File: config.mk
export PLATFORM = asap7
export DESIGN_NAME = local_history_table
export DESIGN_NICKNAME = d
export VERILOG_FILES = /design/src/rtl/bp_pkg.sv /design/src/rtl/local_history_table.sv
export SDC_FILE = /design/constraint.sdc
export NUM_CORES = 1
export LEC_CHECK = 0
export BUFFER_PORTS_ARGS = -buffer_cell BUFx2_ASAP7_75t_R
export CAP_MARGIN = 20
export CORE_AREA = 1 1 5.1 5.3
export CORNER = TC
export DETAILED_ROUTE_END_ITERATION = 8
export DIE_AREA = 0 0 6.1 6.3
export GPL_TIMING_DRIVEN = 1
export MAX_ROUTING_LAYER = M5
export SETUP_SLACK_MARGIN = 15.0
export SYNTH_ARGS = -nofsm -noshare
export SYNTH_HDL_FRONTEND = slang
export SYNTH_SLANG_ARGS = --single-unit
File: constraint.sdc
# times in ps, capacitances in fF
create_clock -name clock -period 117 [get_ports clock]
set_clock_uncertainty 20 [all_clocks]
set_input_delay 5.85 -clock clock [delete_from_list [all_inputs] [get_ports clock]]
set_output_delay 5.85 -clock clock [all_outputs]
set_load 3 [all_outputs]
File: src/rtl/bp_pkg.sv
// Shared branch-predictor definitions: local history width and its vector type,
// used by the local history table, the local prediction table and the chooser.
package bp_pkg;

    localparam int LHT_HIST_W = 10;

    typedef logic [LHT_HIST_W-1:0] lhist_t;

endpackage : bp_pkg

File: src/rtl/local_history_table.sv
// Single-branch local history shift register for a tournament predictor.
// Newest resolved outcome lands in bit 0; the oldest bit falls off the MSB.
module local_history_table
    import bp_pkg::*;
#(
    parameter int HIST_W = LHT_HIST_W
) (
    input  logic              clock,
    input  logic              reset,
    input  logic              BranchTaken,
    output logic [HIST_W-1:0] LHresult
);

    logic [HIST_W-1:0] hist_q;
    logic [HIST_W-1:0] hist_d;

    always_comb begin
        hist_d = {hist_q[HIST_W-2:0], BranchTaken};
    end

    // Reset wins over the shift, so an unknown BranchTaken during reset never reaches hist_q.
    always_ff @(posedge clock or negedge reset) begin
        if (!reset) begin
            hist_q <= '0;
        end else begin
            hist_q <= hist_d;
        end
    end

    assign LHresult = hist_q;

    a_reset_clears : assert property (
        @(posedge clock) !reset |-> (hist_q == '0)
    ) else $error("local_history_table: history not cleared while reset is low");

    // Two consecutive edges out of reset: this edge's value is last edge's shift.
    a_shift : assert property (
        @(posedge clock) disable iff (!reset)
        $past(reset) |-> (hist_q == {$past(hist_q[HIST_W-2:0]), $past(BranchTaken)})
    ) else $error("local_history_table: history did not shift correctly");

    a_no_x : assert property (
        @(posedge clock) disable iff (!reset)
        !$isunknown($past(BranchTaken)) |-> !$isunknown(hist_q)
    ) else $error("local_history_table: unknown bits in history");

endmodule : local_history_table

==> key figures, run 1 <==
Status
  – Status: finished with violations
  – Violated checks: negative setup slack

Logic synthesis
  – Cell Area, Synth: 4.56 um2
  – Seq/Total Area, Yosys: 83.1%
  – Mapped Avg Cell Area: 0.217 um2
  – Syn. warnings: 1
  – Synth cell types: 3
  – FF+latch count, synth: 10
  – Synth Instances: 21

Power
  – Pleak: 6.37 nW
  – PwrDens: 24,100 nW/um2
  – Peak VDD IR: 0.00469 V

Floorplan
  – Die ar.: 38.4 um2
  – Core Box Area: 16.4 um2
  – IO Count: 13
  – Die width: 6.10 um
  – Initial Util: 27.8%
  – Cell Rows: 15
  – Vert. Die Dim: 6.30 um

STA
  – Finish-stage setup viols: 16
  – Final min period: 166 ps
  – Final hold vios: 0
  – Post-route worst setup slack: -48.8 ps
  – Fmax: 6030 MHz
  – Relative slew slack: 86.3%
  – Hold WS: 3.34 ps
  – Fin. max-slew vios: 0
  – Final Cycle Share: 142%
  – Transition time of the tightest slew-check pin: 43.7 ps
  – RSZ-0062 raised after global routing: true
  – Setup TNS: -540 ps

Place
  – DP HPWL: 53.7 um
  – Placed insts: 72
  – Placed instance area: 6.71 um2
  – RePlAce Congestion: 0.557
  – I/O Buffers: 12

Global route
  – Total track usage: 4.22%
  – GR Util M3: 6.18%
  – Largest net degree at the start of global routing: 11
  – Total global routing overflow: 0
  – GRT M4 Usage: 1.95%
  – Grt peak-use layer: M3
  – M2 Resource Use GR: 5.54%
  – First-pass GRT wire length: 141 um
  – Vias in the first global route: 335

Drt
  – Routed len/inst: 0.911 um
  – Routed Wire Length: 82 um
  – Iter 0 DRT Violations: 0
  – DRT antenna net count: 0
  – Drt pass-1 iters: 1
  – Vias: 321
  – DR DRC count: 0
  – Via/cell ratio: 3.57

Critical path
  – Nature of the critical path startpoint: flip-flop
  – CP required: 91 ps
  – Worst EP arrival: 140 ps
  – WS Path Type: flip-flop to output port
  – Crit path max-delay cell type: DFFASRHQNx1
  – CP cell instances: INVx3, BUFx6f
  – Critical path peak fanout: 2
  – Type of destination of the critical path: output port
  – Crit path largest cell delay: 68 ps

Clock network
  – Clock tree sinks: 10
  – Clock buffer depth: 2
  – Clk slew on worst S/H paths: 20 ps
  – Root buffer selected by CTS: BUFx2
  – Total CTS buffers: 3
  – Clock Latency Late Sink: 40 ps
  – TritonCTS clock tree: built
  – H-tree depth: 1

Finish
  – Final instance area: 8.94 um2
  – Finished Layout Cells: 90
  – # diodes: 0
  – Max reg flops: 10
  – Multi-input logic area: 0 um2
  – Nets: 64
  – Layout cell share with drive strength beyond 1: 66.7%
  – Multi-input comb cells: 0
  – Area grow syn2layout: 95.8%

Run
  – Max-Cap Viols: 0

Worst hold path
  – Type of the worst min-delay path: input port to async pin
## layer usage
| metal | routed length (um) | vias up |
|---|---|---|
| M6 | 0 | 0 |
| M5 | 5 | 0 |
| M3 | 41 | 25 |
| M1 | - | 119 |
| M4 | 8 | 9 |
| M2 | 27 | 168 |
| M7 | 0 | - |
## power by group
group	total (mW)	internal [mW]	switching (mW)
clock	0.0892	0.0546	0.0346
combinational	0.0382	0.0211	0.0170
sequential	0.0883	0.0844	0.00389
## layout by cell type (no fill, tap or decap)
cell	Yosys	final
BUFx2	0	13
DFFASRHQNx1	10	10
TIEHIx1	1	10
INVx3	10	10
BUFx6f	0	10
BUFx3	0	6
BUFx8	0	1
## through the flow
stage	power (mW)	util [%]	worst slack [ps]
after floorplan	0.102	-	-4.62
after global placement	0.111	40.9	-4.06
after detailed placement	0.111	40.9	-5.09
after CTS	0.217	54.5	-50.0
after global routing	0.222	54.5	-52.8
final	0.216	54.5	-48.8
## synth_stat cells (all sizes together)
library cell / n / area [um2]
DFFASRHQN: 10 / 3.79
INV: 10 / 0.729
TIEHI: 1 / 0.0437
## area by class of cell
class,instances,area [um2]
timing repair buffer,26,2.71
clock buffer,4,0.394
sequential,10,3.79
tap,30,0.875
tie,10,0.437
fill,82,7.46
inverter,10,0.729
## path summary, 6_finish.rpt
kind | start | end | cells past startpoint | slack (ps)
worst max-delay path | LHresult[3]$_DFF_PN0_ | LHresult[3] | 2 | -49
worst min-delay path | reset | LHresult[0]$_DFF_PN0_ | 5 | 3
worst max register to register | LHresult[3]$_DFF_PN0_ | LHresult[4]$_DFF_PN0_ | 2 | -19
worst min register to register | LHresult[5]$_DFF_PN0_ | LHresult[6]$_DFF_PN0_ | 1 | 33
max in group asynchronous | reset | LHresult[6]$_DFF_PN0_ | 5 | 55
min in group clock | BranchTaken | LHresult[0]$_DFF_PN0_ | 5 | 13
## cells by family after synthesis
group | synth area share [%]
other | 0.958
buffers and inverters | 16.0
flip-flops | 83.1
## critical path: cells and delay by family, from the launching register on
kind                   cells  cell delay [ps]
buffers and inverters      2               32
flip-flops                 1               68
## timing repair
action / CTS / global route
gates resized for setup: 30 / 0
setup buffers: 6 / 2
endpoints found under the setup margin: 19 / 19
hold buffers: 8 / 0
hold endpoints to repair: 11 / 0
Power figures use the tool's default switching activity.
==> inputs of run 2 (changes only) <==
- CORE_AREA: 1 1 5.1 5.3 -> 1.2 1.2 5.3 5.5
- DIE_AREA: 0 0 6.1 6.3 -> 0 0 6.5 6.7
==> run 2 against run 1 <==
  * The run still ends with negative setup slack unresolved
  * Via count shrank 6.9%
  * Largest power group is now registers
  * Die area rose by 13%
  * Clock power is 36% lower
  * Routed wire length grew 6.1%
  * Core utilization shrank 1.1 points
  * Combinational power barely moved
  * Total power shrank 15%
  * Critical endpoint unchanged
==> key figures, run 2 (synthesized netlist as in run 1, its figures left out) <==
Status
  – Status: finished with violations (unchanged)
  – Violated checks: negative setup slack (unchanged)

Floorplan
  – Vert. Die Dim: 6.70 um (was 6.30 um)
  – Initial Util: 27.8% (unchanged)
  – Die ar.: 43.6 um2 (was 38.4 um2)
  – Die width: 6.50 um (was 6.10 um)
  – Cell Rows: 15 (unchanged)
  – Core Box Area: 16.4 um2 (unchanged)
  – IO Count: 13 (unchanged)

Place
  – I/O Buffers: 12 (unchanged)
  – DP HPWL: 58.1 um (was 53.7 um)
  – RePlAce Congestion: 0.492 (was 0.557)
  – Dpl ws: -5.18 ps (was -5.09 ps)

Finish
  – Commonest non-fill, non-tap cell in the layout: BUFx2 (unchanged)
  – Layout cell share with drive strength beyond 1: 66.1% (was 66.7%)
  – Multi-input logic area: 0 um2 (unchanged)
  – Area grow syn2layout: 92.0% (was 95.8%)
  – Multi-input comb cells: 0 (unchanged)
  – Commonest non-fill, non-tap cells in the layout: BUFx2 (13), DFFASRHQNx1 (10), TIEHIx1 (10), INVx3 (10), BUFx6f (10) (unchanged)
  – Nets: 64 (unchanged)
  – Max reg flops: 10 (unchanged)
  – Filler cells: 86 (was 82)
  – Final core utilization: 53.4% (was 54.5%)
  – # diodes: 0 (unchanged)

Critical path
  – Critical path peak fanout: 2 (unchanged)
  – Register-to-register setup slack: -17 ps (was -19 ps)
  – CP required: 91 ps (about the same)
  – WS Path Type: flip-flop to output port (unchanged)
  – Worst EP arrival: 137 ps (was 140 ps)
  – Nature of the critical path startpoint: flip-flop (unchanged)
  – Type of destination of the critical path: output port (unchanged)

STA
  – Fmax: 6150 MHz (was 6030 MHz)
  – Transition time of the tightest slew-check pin: 42.9 ps (was 43.7 ps)
  – Relative slew slack: 86.6% (was 86.3%)
  – RSZ-0062 raised after global routing: true (unchanged)
  – Post-route worst setup slack: -45.7 ps (was -48.8 ps)
  – Final Cycle Share: 139% (was 142%)
  – Final hold vios: 0 (unchanged)
  – Final min period: 163 ps (was 166 ps)
  – Fin. max-slew vios: 0 (unchanged)
  – Finish-stage setup viols: 16 (unchanged)
  – Setup TNS: -516 ps (was -540 ps)

Power
  – Total power: 184 uW (was 216 uW)
  – PwrDens: 21,000 nW/um2 (was 24,100 nW/um2)
  – Pleak: 6.13 nW (was 6.37 nW)
  – Peak VDD IR: 0.00531 V (was 0.00469 V)

Drt
  – DR DRC count: 0 (unchanged)
  – DRT antenna net count: 0 (unchanged)
  – Routed Wire Length: 87 um (was 82 um)
  – Routed len/inst: 0.978 um (was 0.911 um)
  – Via/cell ratio: 3.36 (was 3.57)
  – Iter 0 DRT Violations: 18 (was 0)
  – Drt pass-1 iters: 2 (was 1)
  – Vias: 299 (was 321)

Clock network
  – Total CTS buffers: 3 (unchanged)
  – Clock tree sinks: 10 (unchanged)
  – TritonCTS clock tree: built (unchanged)
  – Root buffer selected by CTS: BUFx2 (unchanged)
  – H-tree depth: 1 (unchanged)
  – Clock Latency Late Sink: 38 ps (was 40 ps)
  – Clock buffer depth: 2 (unchanged)
  – Clk slew on worst S/H paths: 17 ps (was 20 ps)

Global route
  – First-pass GRT wire length: 149 um (was 141 um)
  – Total global routing overflow: 0 (unchanged)
  – Vias in the first global route: 355 (was 335)
  – Largest net degree at the start of global routing: 11 (unchanged)
  – Total track usage: 3.87% (was 4.22%)

Worst hold path
  – Type of the worst min-delay path: input port to async pin (unchanged)

Run
  – Max-Cap Viols: 0 (unchanged)
## run 2: cell types whose count changed in the layout (fill, tap and decap cells not counted), sizes merged
cell,before,now
BUF,30,29
## run 2: cell type report
class / instances / area, um2 / area share, %
tie: 10 / 0.437 / 4.99
tap: 30 / 0.875 / 9.98
inverter: 10 / 0.729 / 8.32
clock buffer: 3 / 0.219 / 2.50
sequential: 10 / 3.79 / 43.3
timing repair buffer: 26 / 2.71 / 30.9
## run 2: repair_timing
action                     4_1_cts  5_1_grt
setup endpoints to repair       19       19
gates resized for setup         30        0
hold endpoints to repair        11        0
hold buffers                     8        0
setup buffers                    6        3
## run 2: final timing paths
path | start | endpoint | cells past startpoint
setup / recovery | LHresult[3]$_DFF_PN0_ | LHresult[3] | 2
hold / removal | reset | LHresult[2]$_DFF_PN0_ | 5
setup reg to reg | LHresult[3]$_DFF_PN0_ | LHresult[4]$_DFF_PN0_ | 2
hold reg to reg | LHresult[5]$_DFF_PN0_ | LHresult[6]$_DFF_PN0_ | 1
max in group asynchronous | reset | LHresult[6]$_DFF_PN0_ | 5
min in group clock | BranchTaken | LHresult[0]$_DFF_PN0_ | 5
## run 2: layer usage
| metal | part of all wire (%) | wire [um] | up-vias | track usage (%) |
|---|---|---|---|---|
| M7 | 0 | 0 | - | - |
| M6 | 0 | 0 | 0 | - |
| M5 | 1.1 | 1 | 0 | 0.926 |
| M4 | 14 | 12 | 5 | 2.62 |
| M3 | 49 | 43 | 18 | 6.33 |
| M2 | 33 | 29 | 158 | 4.69 |
| M1 | - | - | 118 | - |
## run 2: critical path: stages, from the launching register on
cell and delay, ps:
DFFASRHQNx1 66, INVx3 13, BUFx6f 18
## run 2: stage by stage
stage,std cells,hold WS (ps),area [um2]
after floorplan,30,-35.3,4.96
after global placement,72,-11.9,6.71
after detailed placement,72,-11.4,6.71
after CTS,89,5.09,8.76
after global routing,89,6.68,8.76
final,89,7.12,8.76
## run 2: where the power goes
| part | leakage [nW] | switching [mW] | internal, mW | total, mW |
|---|---|---|---|---|
| clock | 0.205 | 0.0307 | 0.0264 | 0.0570 |
| combinational | 4.12 | 0.0172 | 0.0211 | 0.0383 |
| sequential | 1.80 | 0.00393 | 0.0845 | 0.0885 |
| total | 6.13 | 0.0518 | 0.132 | 0.184 |
